`config.mk`:
```
export PLATFORM = asap7
export DESIGN_NAME = smem_blitter
export DESIGN_NICKNAME = d
export VERILOG_FILES = /design/src/rtl/smem_blitter.sv
export SDC_FILE = /design/constraint.sdc
export NUM_CORES = 1
export LEC_CHECK = 0
export BUFFER_PORTS_ARGS = -buffer_cell BUFx2_ASAP7_75t_R
export CORE_MARGIN = 2
export CORE_UTILIZATION = 60
export CORNER = BC
export CTS_CLUSTER_SIZE = 28
export DETAILED_ROUTE_END_ITERATION = 8
export PLACE_DENSITY = 0.91
export RECOVER_POWER = 25
export SYNTH_ARGS = -nofsm -noshare
export SYNTH_HDL_FRONTEND = slang
export SYNTH_SLANG_ARGS = --single-unit
export TNS_END_PERCENT = 20
```
`constraint.sdc`:
```
# times in ps, capacitances in fF
create_clock -name clk -period 817 [get_ports clk]
set_clock_uncertainty 5 [all_clocks]
set_input_delay 122.55 -clock clk [delete_from_list [all_inputs] [get_ports clk]]
set_output_delay 122.55 -clock clk [all_outputs]
set_load 1 [all_outputs]
```
`src/rtl/smem_blitter.sv`:
```
// smem_blitter - rectangle-fill engine for the 40x30 character screen memory.
//
// On a start request the engine writes one charcode into every cell of a
// rectangle (clipped to the screen edges), one cell per clock, sweeping
// row-major. It sits in front of smem's write port. Direct CPU writes pass
// straight through and always win over blitter writes; a CPU write cycle
// stalls the blitter without losing its position.
//
// Ports:
//   clk, reset          - clock (clk12) and synchronous active-high reset
//   start               - fill request, honoured only while idle
//   row0, col0          - top-left cell of the rectangle
//   height, width       - rectangle extents, zero allowed
//   fill_char           - charcode written into every cell
//   busy                - high while cells are being written
//   done                - one-cycle pulse when a fill completes
//   cpu_wr/addr/wdata   - CPU direct write port (pass-through, highest priority)
//   smem_wr/addr/wdata  - write port towards smem
module smem_blitter #(
  parameter int Nchars    = 64,
  parameter int Ncols     = 40,
  parameter int Nrows     = 30,
  parameter int smem_size = 1200
) (
  input  logic                         clk,
  input  logic                         reset,
  input  logic                         start,
  input  logic [$clog2(Nrows)-1:0]     row0,
  input  logic [$clog2(Ncols)-1:0]     col0,
  input  logic [$clog2(Nrows+1)-1:0]   height,
  input  logic [$clog2(Ncols+1)-1:0]   width,
  input  logic [$clog2(Nchars)-1:0]    fill_char,
  output logic                         busy,
  output logic                         done,
  input  logic                         cpu_wr,
  input  logic [$clog2(smem_size)-1:0] cpu_addr,
  input  logic [$clog2(Nchars)-1:0]    cpu_wdata,
  output logic                         smem_wr,
  output logic [$clog2(smem_size)-1:0] smem_addr,
  output logic [$clog2(Nchars)-1:0]    smem_wdata
);

  localparam int AW = $clog2(smem_size);
  localparam int CW = $clog2(Nchars);
  // One spare bit so intermediate sums (e.g. rowbase after the last row)
  // never wrap.
  localparam int XW = AW + 1;
  localparam logic [XW-1:0] NCOLS_X = XW'(Ncols);
  localparam logic [XW-1:0] NROWS_X = XW'(Nrows);

  typedef enum logic [1:0] {IDLE, FILL, DONE} state_t;

  state_t          state_q, state_d;
  logic [XW-1:0]   col_q, col_d;
  logic [XW-1:0]   col_first_q, col_first_d;
  logic [XW-1:0]   col_last_q, col_last_d;
  logic [XW-1:0]   rows_left_q, rows_left_d;
  logic [XW-1:0]   rowbase_q, rowbase_d;
  logic [CW-1:0]   char_q, char_d;

  logic [XW-1:0]   row0_x, col0_x, width_x, height_x;
  logic [XW-1:0]   col_room, row_room;
  logic [XW-1:0]   ew, eh;
  logic [XW-1:0]   rowbase_init;
  logic            zero_area;
  logic            write_ok;
  logic            last_col;
  logic            last_row;

  // Clip the requested rectangle against the screen. A start corner off
  // screen yields a zero extent, which sends the FSM straight to DONE.
  always_comb begin
    row0_x   = XW'(row0);
    col0_x   = XW'(col0);
    width_x  = XW'(width);
    height_x = XW'(height);
    col_room = NCOLS_X - col0_x;
    row_room = NROWS_X - row0_x;
    if (col0_x >= NCOLS_X) begin
      ew = '0;
    end else if (width_x < col_room) begin
      ew = width_x;
    end else begin
      ew = col_room;
    end
    if (row0_x >= NROWS_X) begin
      eh = '0;
    end else if (height_x < row_room) begin
      eh = height_x;
    end else begin
      eh = row_room;
    end
    zero_area = (ew == '0) || (eh == '0);
  end

  // row0*Ncols as a constant shift-add: one shifted copy of row0 per set bit
  // of Ncols (row0*32 + row0*8 for a 40-column screen).
  always_comb begin
    rowbase_init = '0;
    for (int i = 0; i < XW; i++) begin
      if (NCOLS_X[i]) begin
        rowbase_init = rowbase_init + (row0_x << i);
      end
    end
  end

  assign write_ok = (state_q == FILL) && !cpu_wr;
  assign last_col = (col_q == col_last_q);
  assign last_row = (rows_left_q == XW'(1));

  // State and datapath registers.
  always_ff @(posedge clk) begin
    if (reset) begin
      state_q     <= IDLE;
      col_q       <= '0;
      col_first_q <= '0;
      col_last_q  <= '0;
      rows_left_q <= '0;
      rowbase_q   <= '0;
      char_q      <= '0;
    end else begin
      state_q     <= state_d;
      col_q       <= col_d;
      col_first_q <= col_first_d;
      col_last_q  <= col_last_d;
      rows_left_q <= rows_left_d;
      rowbase_q   <= rowbase_d;
      char_q      <= char_d;
    end
  end

  // Next-state logic. FILL only advances on cycles where the cell was
  // actually written (no CPU write stealing the port).
  always_comb begin
    state_d = state_q;
    case (state_q)
      IDLE: begin
        if (start) begin
          state_d = zero_area ? DONE : FILL;
        end
      end
      FILL: begin
        if (write_ok && last_col && last_row) begin
          state_d = DONE;
        end
      end
      DONE:    state_d = IDLE;
      default: state_d = IDLE;
    endcase
  end

  // Sweep counters. At the end of a row the column snaps back to col0 and
  // rowbase steps by one screen row, so the next row starts on the very
  // next accepted cycle.
  always_comb begin
    col_d       = col_q;
    col_first_d = col_first_q;
    col_last_d  = col_last_q;
    rows_left_d = rows_left_q;
    rowbase_d   = rowbase_q;
    char_d      = char_q;
    if ((state_q == IDLE) && start) begin
      col_d       = col0_x;
      col_first_d = col0_x;
      col_last_d  = col0_x + ew - XW'(1);
      rows_left_d = eh;
      rowbase_d   = rowbase_init;
      char_d      = fill_char;
    end else if (write_ok) begin
      if (last_col) begin
        col_d       = col_first_q;
        rowbase_d   = rowbase_q + NCOLS_X;
        rows_left_d = rows_left_q - XW'(1);
      end else begin
        col_d = col_q + XW'(1);
      end
    end
  end

  // Outputs and write-port arbitration. The CPU path is purely
  // combinational; the blitter path depends only on registered state.
  always_comb begin
    busy       = (state_q == FILL);
    done       = (state_q == DONE);
    smem_wr    = cpu_wr;
    smem_addr  = cpu_addr;
    smem_wdata = cpu_wdata;
    if (write_ok) begin
      smem_wr    = 1'b1;
      smem_addr  = AW'(rowbase_q + col_q);
      smem_wdata = char_q;
    end
  end

endmodule

```
==> reports/results.tsv, run 1 <==
stage	metric	value	unit
status	outcome	completed	
logic_synthesis	post-synthesis sequential area ratio	23.4	%
worst_setup_path	Top cell by count, worst path	MAJx2	
min_path	hold path start	col_last_q[5]	
global_route	gr usage total	7.02	%
worst_setup_path	critical path's largest stage delay	51	ps
sta	RSZ-0062 raised after global routing	false	
layout	nets	644	
sta	Final Critical Period	455	ps
worst_setup_path	slowest cell on the critical path	DFFHQNx1	
logic_synthesis	#FFs+latches synth	53	
logic_synthesis	Mapped Area	66.0	µm²
worst_setup_path	Crit. End Element	output pin	
route	DRT Wirelength	1250	µm
logic_synthesis	Synth cell types	47	
clock_tree	Hold Buf Count CTS	0	
sta	Tcrit/Tclk final	55.7	%
sta	Worst slew margin	32.5	%
pwr	total power	0.335	mW
sta	Fmax achieved	2200	MHz
die	die height	14.5	µm
min_path	Hold Path Class	reg2reg	
route	DRT iter0 DRCs	139	
die	Rows	38	
clock_tree	H-tree levels	2	
worst_setup_path	CP cell instances	INVx1, FAx1, MAJx2, MAJx2, MAJx2, MAJx2, MAJx2, MAJx2, XNOR2x2, AO21x1, BUFx2	
clock_tree	Sink Count	53	
die	core area	107	µm²
clock_tree	Root Driver	BUFx2	
route	vias per std cell	7.23	
worst_setup_path	Setup crit start	rowbase_q[3]	
layout	Design Area, Final	70.7	µm²
placed_design	dpl hpwl	1000	µm
route	WL/cell	1.87	µm
clock_tree	number of setup buffers added after CTS	0	
placed_design	dpl cell area	70.1	µm²
layout	Layout area overhead	7.09	%
sta	final slew viol count	0	
die	starting density of the core	61.7	%
logic_synthesis	syn avg cell area	0.120	µm²
clock_tree	Num CTS Buffers	5	
layout	share of cells above drive strength 1	43.7	%
die	total die area	210	µm²
worst_setup_path	WS Path Type	reg2out	
layout	commonest non-fill, non-tap cells in the layout	BUFx2, AO21x1, DFFHQNx1, NOR2x1, NAND2x1	
placed_design	GP Congestion	0.545	
worst_setup_path	worst r2r src	col_q[8]	
sta	Worst-Margin Slew	216	ps
pwr	leakage power	46.3	nW
logic_synthesis	Post-Synthesis Cells	552	
clock_tree	Clock Path Buffers	2	
worst_setup_path	Crit Path Max Fanout	4	
pwr	Max IR drop VDD	0.00178	V
pwr	P per Cell Area	4740	nW/µm²
layout	diodes inserted	0	
sta	setup violators final	0	
die	Die X	14.5	µm
global_route	global-route wire length before repair	2030	µm
logic_synthesis	dominant cells by area after synthesis	DFFHQNx1, XNOR2x2, AO21x1	
route	TritonRoute pass-1 iters	4	
sta	setup TNS	0	ps
logic_synthesis	syn_nets	604	
clock_tree	Worst-Skew Late Latency	43	ps
route	post-route DRC violation count	0	
run	max-cap violation count	0	
clock_tree	clock-pin slew on the worst setup and hold paths	33	ps
sta	Hold Fails Final Rpt	0	
sta	WHS	34.6	ps
global_route	largest net degree at the start of global routing	37	
placed_design	Port Buf Inserts	68	
worst_setup_path	worst path required time	689	ps
logic_synthesis	dominant synthesized flop cell	DFFHQNx1	
worst_setup_path	Worst Setup Start Kind	flip-flop	
logic_synthesis	cell taking the most area after synthesis	DFFHQNx1	
die	io pins	69	
logic_synthesis	FFs w/ async S/R, synth	0	%
logic_synthesis	Synth warnings	1	
logic_synthesis	post-synth top area share	23.4	%
clock_tree	TritonCTS clock tree	done	
layout	most common cell after layout, fill and taps aside	BUFx2	
global_route	vias in the first global route	4396	
route	Routed Antenna Nets	0	
worst_setup_path	crit path DAT	327	ps
clock_tree	post-cts sizing count	0	
global_route	GRT Residual Overflow	0	
worst_setup_path	flop-to-flop setup slack	488	ps
route	DR vias	4835	
layout	fillers	536	
==> critical path, delay by kind of cell, from the launching register on <==
family,cells,cell delay (ps)
AO/OA/AOI/OAI,1,13
adder cells (fa/ha/maj),7,160
buffers and inverters,2,38
XOR/XNOR,1,20
flip-flops,1,51
==> Yosys cell counts (13+ instances only) <==
library cell and number:
AND2x2 29, AND3x1 24, AND4x1 13, AO21x1 58
BUFx2 27, DFFHQNx1 53, INVx1 40, MAJx2 15
NAND2x1 44, NOR2x1 45, OA211x2 24, OA21x2 35
OR2x2 15, OR3x1 19, XNOR2x2 36
==> final timing paths <==
path         cells past startpoint               to
max reg2reg                      9  rows_left_q[11]
min                              1    col_last_q[5]
min reg2reg                      1    col_last_q[5]
max                             11    smem_addr[10]
==> report_power, final <==
part           total, mW  leakage (nW)  internal, mW  switching, mW
logic              0.162          37.3        0.0895         0.0725
clock network     0.0430         0.348        0.0130         0.0300
registers          0.130          8.63         0.116         0.0141
total              0.335          46.3         0.219          0.117
==> final cells by class <==
type / instances / area [µm²] / area share, %
clock buffers: 8 / 0.583 / 0.825
well taps: 76 / 2.22 / 3.13
inverters: 41 / 1.81 / 2.56
tie cells: 1 / 0.0437 / 0.0619
flip-flops and latches: 53 / 15.5 / 21.9
repair buffers: 68 / 4.96 / 7.01
multi-input cells: 422 / 45.6 / 64.5
==> registers in the layout, indices dropped and copies added (netlist names) <==
name / cells
rows_left_q: 12
col_last_q: 7
rowbase_q: 8
state_q: 2
char_q: 6
col_q: 12
col_first_q: 6
==> cells by family after synthesis <==
group                    share of synthesized area [%]
XOR/XNOR                                          12.2
flip-flops                                        23.4
other                                           0.0663
AO/OA/AOI/OAI                                     25.3
adder cells (fa/ha/maj)                           3.91
buffers and inverters                             7.40
AND/OR/NAND/NOR                                   27.7
==> layer usage <==
layer / track usage, % / wire, µm
M6: 0 / 0
M7: 0 / 0
M3: 13.9 / 590
M4: 1.92 / 116
M2: 16.4 / 514
M5: 1.68 / 29
==> through the flow <==
step,setup slack [ps],util [%],instances
floorplan,378,-,552
global placement,353,65.6,661
detailed placement,345,65.6,661
CTS,363,66.1,669
global route,352,66.1,669
finish,362,66.1,669
(Power assumes the default switching activity.)
==> run 2, diff against run 1 <==
--- a/config.mk
+++ b/config.mk
@@ -7,11 +7,11 @@
 export LEC_CHECK = 0
 export BUFFER_PORTS_ARGS = -buffer_cell BUFx2_ASAP7_75t_R
 export CORE_MARGIN = 2
-export CORE_UTILIZATION = 60
+export CORE_UTILIZATION = 53
 export CORNER = BC
 export CTS_CLUSTER_SIZE = 28
 export DETAILED_ROUTE_END_ITERATION = 8
-export PLACE_DENSITY = 0.91
+export PLACE_DENSITY = 0.86
 export RECOVER_POWER = 25
 export SYNTH_ARGS = -nofsm -noshare
 export SYNTH_HDL_FRONTEND = slang
==> constraint.sdc (replaced) <==
# times in ps, capacitances in fF
create_clock -name clk -period 400 [get_ports clk]
set_clock_uncertainty 5 [all_clocks]
set_input_delay 60 -clock clk [delete_from_list [all_inputs] [get_ports clk]]
set_output_delay 60 -clock clk [all_outputs]
set_load 1 [all_outputs]
==> run 2 against run 1 <==
Compared with the run above:
- total power up 110%
- via count barely moved
- critical endpoint unchanged
- clock-buffer cell count down 1
- cell area grew 1.3%
==> reports/results.tsv, run 2 (synthesis gave the netlist of run 1 again) <==
stage	metric	value	unit	change
layout	commonest non-fill, non-tap cells in the layout	BUFx2, AO21x1, DFFHQNx1, NOR2x1, NAND2x1		
min_path	WHS Path Cells	2		+1
pwr	Internal	0.461	mW	+110%
layout	most common cell after layout, fill and taps aside	BUFx2		
pwr	Flop pwr share	37.9	%	-1.0 points
die	starting density of the core	55.2	%	-6.5 points
sta	final slew viol count	0		unchanged
min_path	Worst Hold End	char_q[5]		
layout	Layout Utilization	59.9	%	-6.2 points
clock_tree	Root Driver	BUFx4		
pwr	Logic pwr share	47.4	%	-0.9 points
route	DR vias	4839		+0.083%
worst_setup_path	depth of the most critical reg-to-reg path	9		unchanged
layout	fillers	630		+18%
layout	share of cells above drive strength 1	44.3	%	+0.66 points
clock_tree	Worst-Skew Late Latency	45	ps	+2 ps
layout	final instance count without filler cells	680		+1.6%
clock_tree	H-tree levels	2		unchanged
route	DRT Wirelength	1280	µm	+2.3%
global_route	global-route wire length before repair	2070	µm	+2.1%
die	io pins	69		unchanged
placed_design	Placed Cells incl. Taps	672		+1.7%
pwr	Clk network pwr share	14.8	%	+2.0 points
worst_setup_path	flop-to-flop setup slack	111	ps	-378 ps
placed_design	Port Buf Inserts	68		unchanged
worst_setup_path	crit path DAT	323	ps	-4 ps
sta	RSZ-0062 raised after global routing	false		
route	WL/cell	1.88	µm	+0.66%
pwr	net switching power	0.241	mW	+110%
sta	Worst-Margin Slew	109	ps	-107 ps
pwr	Max IR drop VDD	0.00452	V	+150%
worst_setup_path	Crit. End Element	output pin		
layout	largest registers	col_q x12, rows_left_q x12, rowbase_q x8		
pwr	P per Cell Area	9810	nW/µm²	+110%
worst_setup_path	worst r2r src	col_q[8]		
run	max-cap violation count	0		unchanged
sta	setup TNS	0	ps	unchanged
layout	Layout area overhead	8.44	%	
global_route	gr usage total	6.57	%	-0.45 points
die	die height	15.2	µm	+4.6%
layout	diodes inserted	0		unchanged
sta	Worst slew margin	66.0	%	+34 points
worst_setup_path	WS Path Type	reg2out		
clock_tree	Hold Buf Count CTS	0		unchanged
worst_setup_path	reg2reg end	rows_left_q[11]		
clock_tree	Sink Count	53		unchanged
die	Rows	40		+5.3%
pwr	total power	0.702	mW	+110%
sta	Final Critical Period	388	ps	
placed_design	dpl cell area	70.8	µm²	+1.0%
sta	setup violators final	0		unchanged
layout	nets	651		+1.1%
worst_setup_path	worst path required time	335	ps	-354 ps
global_route	largest net degree at the start of global routing	34		-8.1%
route	DRT iter0 DRCs	167		+20%
clock_tree	TritonCTS clock tree	done		
worst_setup_path	Crit Path Max Fanout	4		unchanged
clock_tree	Num CTS Buffers	5		unchanged
min_path	hold path start	fill_char[5]		
placed_design	dpl hpwl	1030	µm	+2.2%
min_path	Hold Path Class	in2reg		
route	vias per std cell	7.12		-1.5%
pwr	sw frac	34.3	%	-0.42 points
clock_tree	number of setup buffers added after CTS	0		unchanged
placed_design	GP Congestion	0.561		+3.0%
clock_tree	clock-pin slew on the worst setup and hold paths	22	ps	-11 ps
pwr	leakage power	47.1	nW	+1.6%
route	TritonRoute pass-1 iters	4		unchanged
sta	Tcrit/Tclk final	97.0	%	
layout	Design Area, Final	71.6	µm²	+1.3%
die	core area	120	µm²	+12%
route	Routed Antenna Nets	0		unchanged
route	post-route DRC violation count	0		unchanged
die	Die X	15.2	µm	+4.6%
worst_setup_path	Worst Setup Start Kind	flip-flop		
sta	Fmax achieved	2580	MHz	
status	outcome	completed		
global_route	vias in the first global route	4435		+0.89%
clock_tree	Clock Path Buffers	2		unchanged
die	total die area	230	µm²	+9.5%
sta	Hold Fails Final Rpt	0		unchanged
clock_tree	post-cts sizing count	0		unchanged
global_route	GRT Residual Overflow	0		unchanged
==> run 2: cell count changes in the layout (fill, tap and decap cells not counted), sizes merged <==
cell / change
BUF: +6
INV: +1
==> run 2: how the worst max path moves through the flow <==
stage	cells past startpoint	to	from	slack [ps]
after detailed placement	15	col_last_q[5]	col0[0]	7
final	11	smem_addr[10]	rowbase_q[3]	12
after global routing	11	smem_addr[10]	rowbase_q[3]	2
after floorplan	16	col_last_q[5]	col0[0]	24
after global placement	15	col_last_q[5]	col0[0]	13
after CTS	11	smem_addr[10]	rowbase_q[3]	13
==> run 2: critical path: stages (launching register included) <==
cell and delay, ps:
DFFHQNx1 48, INVx1 23, FAx1 27, MAJx2 26
MAJx2 22, MAJx2 21, MAJx2 22, MAJx2 21
MAJx2 20, XNOR2x2 20, AO21x1 13, BUFx2 14
==> run 2: final cells by class <==
type | instances | area [µm²] | share of cell area, %
multi-input combinational | 422 | 45.6 | 63.7
sequential | 53 | 15.5 | 21.6
timing repair buffer | 75 | 5.54 | 7.74
tap | 80 | 2.33 | 3.26
inverter | 41 | 1.81 | 2.53
clock buffer | 7 | 0.700 | 0.978
clock inverter | 1 | 0.0729 | 0.102
tie | 1 | 0.0437 | 0.0611
==> run 2: per-stage QoR <==
step,setup WS [ps],hold slack (ps)
2_1_floorplan,23.7,31.6
5_1_grt,2.36,28.2
4_1_cts,13.1,28.9
3_3_place_gp,13.5,32.8
3_5_place_dp,7.17,32.8
6_report,12.1,29.8
==> run 2: routing by layer <==
layer	global-route usage [%]	wire length (µm)	part of all wire (%)	vias up
M7	0	0	0	-
M1	-	-	-	1974
M4	2.12	125	9.8	16
M3	12.7	580	45	260
M2	15.6	545	43	2589
M5	1.54	27	2.1	0
M6	0	0	0	0
==> run 2: power by group through the flow <==
stage	clock network, mW	registers, mW	logic, mW
3_3_place_gp	0	0.273	0.328
4_1_cts	0.105	0.266	0.333
6_report	0.104	0.266	0.333
5_1_grt	0.110	0.268	0.347
3_5_place_dp	0	0.274	0.332
2_1_floorplan	0	0.265	0.301
==> run 3, diff against run 2 <==
--- a/config.mk
+++ b/config.mk
@@ -11,8 +11,10 @@
 export CORNER = BC
 export CTS_CLUSTER_SIZE = 28
 export DETAILED_ROUTE_END_ITERATION = 8
-export PLACE_DENSITY = 0.86
+export PLACE_DENSITY_LB_ADDON = 0.3
 export RECOVER_POWER = 25
+export REMOVE_ABC_BUFFERS = 1
+export SKIP_LAST_GASP = 1
 export SYNTH_ARGS = -nofsm -noshare
 export SYNTH_HDL_FRONTEND = slang
 export SYNTH_SLANG_ARGS = --single-unit
==> run 3 against run 2 <==
Compared with the run above:
- fmax is 0.33% higher
- clock power is 25% higher
- critical path depth stayed put
- first-iteration DRC count is 0.60% higher
- non-clock buffer count stayed put
- combinational power hardly changed
- total power is 3.8% higher
- routed wire length is 0.31% higher
- setup slack better by 1.3 ps
- die area stayed put
- sequential share of layout area is 0.083 points lower
- critical endpoint unchanged
==> reports/results.tsv, run 3 (synthesis gave the netlist of run 1 again) <==
stage	metric	value	unit	change
status	outcome	completed		
die	total die area	230	µm²	unchanged
route	DR vias	4827		-0.25%
worst_setup_path	flop-to-flop setup slack	103	ps	-8 ps
placed_design	Port Buf Inserts	68		unchanged
worst_setup_path	Crit. End Element	output pin		
die	core area	120	µm²	unchanged
global_route	largest net degree at the start of global routing	34		unchanged
layout	commonest non-fill, non-tap cells in the layout	BUFx2, AO21x1, DFFHQNx1, NOR2x1, NAND2x1		
pwr	P per Cell Area	10100	nW/µm²	+3.4%
layout	diodes inserted	0		unchanged
worst_setup_path	Worst Setup Start Kind	flip-flop		
clock_tree	Num CTS Buffers	5		unchanged
worst_setup_path	reg2reg end	rows_left_q[11]		
die	starting density of the core	55.2	%	unchanged
route	WL/cell	1.89	µm	+0.31%
sta	setup TNS	0	ps	unchanged
min_path	hold path start	fill_char[5]		
sta	final slew viol count	0		unchanged
route	DRT Wirelength	1280	µm	+0.31%
placed_design	dpl hpwl	1020	µm	-0.25%
clock_tree	Clock Path Buffers	2		unchanged
clock_tree	H-tree levels	2		unchanged
clock_tree	number of setup buffers added after CTS	0		unchanged
clock_tree	Hold Buf Count CTS	0		unchanged
global_route	global-route wire length before repair	2090	µm	+0.97%
clock_tree	Worst-Skew Late Latency	44	ps	about the same
min_path	Worst Hold End	char_q[5]		
layout	most common cell after layout, fill and taps aside	BUFx2		
sta	Hold Fails Final Rpt	0		unchanged
clock_tree	Root Driver	BUFx4		
pwr	Max IR drop VDD	0.00485	V	+7.2%
worst_setup_path	crit path DAT	322	ps	about the same
sta	Worst-Margin Slew	107	ps	-2.15 ps
route	TritonRoute pass-1 iters	4		unchanged
route	DRT iter0 DRCs	168		+0.60%
clock_tree	post-cts sizing count	0		unchanged
worst_setup_path	WS Path Type	reg2out		
route	post-route DRC violation count	0		unchanged
layout	Layout area overhead	8.86	%	
clock_tree	Sink Count	53		unchanged
sta	Fmax achieved	2590	MHz	+0.33%
global_route	gr usage total	6.65	%	+0.083 points
worst_setup_path	worst path required time	335	ps	about the same
clock_tree	TritonCTS clock tree	done		
layout	sequential cell area	15.5	µm²	unchanged
worst_setup_path	Setup crit start	rowbase_q[3]		
layout	fillers	639		+1.4%
layout	largest registers	col_q x12, rows_left_q x12, rowbase_q x8		
pwr	leakage power	47.4	nW	+0.68%
sta	Worst slew margin	66.7	%	+0.67 points
die	die height	15.2	µm	unchanged
placed_design	GP Congestion	0.548		-2.3%
die	Die X	15.2	µm	unchanged
sta	Tcrit/Tclk final	96.7	%	-0.32 points
layout	nets	651		unchanged
run	max-cap violation count	0		unchanged
layout	share of cells above drive strength 1	44.3	%	unchanged
sta	WHS	29.5	ps	-0.293 ps
global_route	vias in the first global route	4375		-1.4%
layout	Multi-input gate area	45.6	µm²	unchanged
clock_tree	clock-pin slew on the worst setup and hold paths	21	ps	about the same
route	vias per std cell	7.10		-0.25%
die	Rows	40		unchanged
die	io pins	69		unchanged
sta	Final Critical Period	387	ps	-1.29 ps
route	Routed Antenna Nets	0		unchanged
sta	setup violators final	0		unchanged
global_route	GRT Residual Overflow	0		unchanged
worst_setup_path	Crit Path Max Fanout	4		unchanged
worst_setup_path	worst r2r src	col_q[8]		
min_path	Hold Path Class	in2reg		
worst_setup_path	depth of the most critical reg-to-reg path	9		unchanged
min_path	WHS Path Cells	2		unchanged
sta	RSZ-0062 raised after global routing	false		
## run 3: through the flow
step	utilization, %	cell area (µm²)	setup WS, ps	total power, mW	instances
3_3_place_gp	59.3	70.8	13.2	0.602	672
3_5_place_dp	59.3	70.8	8.13	0.607	672
5_1_grt	60.1	71.9	2.68	0.752	680
6_report	60.1	71.9	13.4	0.729	680
4_1_cts	60.1	71.9	11.6	0.731	680
2_1_floorplan	-	62.9	39.5	0.548	517
## run 3: worst max-delay path: stages (launching register included)
cell      delay (ps)
DFFHQNx1          47
INVx1             24
FAx1              27
MAJx2             26
MAJx2             22
MAJx2             21
MAJx2             22
MAJx2             21
MAJx2             20
XNOR2x2           20
AO21x1            12
BUFx2             13
## run 3: metal layers
| metal | vias up | GRT usage [%] | routed length, µm |
|---|---|---|---|
| M1 | 1973 | - | - |
| M2 | 2594 | 16.4 | 556 |
| M3 | 241 | 12.5 | 570 |
| M4 | 19 | 2.00 | 127 |
| M5 | 0 | 1.47 | 29 |
| M6 | 0 | 0 | 0 |
| M7 | - | 0 | 0 |
## run 3: worst max-delay path by stage
stage,endpoint,depth (start not counted)
finish,smem_addr[10],11
floorplan,col_last_q[5],14
detailed placement,col_last_q[5],15
global route,smem_addr[10],11
CTS,smem_addr[10],11
global placement,col_last_q[5],15
## run 3: power by group
part | switching (mW) | internal [mW]
registers | 0.0282 | 0.237
logic | 0.150 | 0.183
clock network | 0.0628 | 0.0670
## run 3: cell type report
| type | count | share of cell area, % |
|---|---|---|
| Timing Repair Buffer | 75 | 7.71 |
| Multi-Input combinational cell | 422 | 63.5 |
| Tie cell | 1 | 0.0609 |
| Tap cell | 80 | 3.25 |
| Inverter | 41 | 2.52 |
| Sequential cell | 53 | 21.5 |
| Clock buffer | 8 | 1.46 |
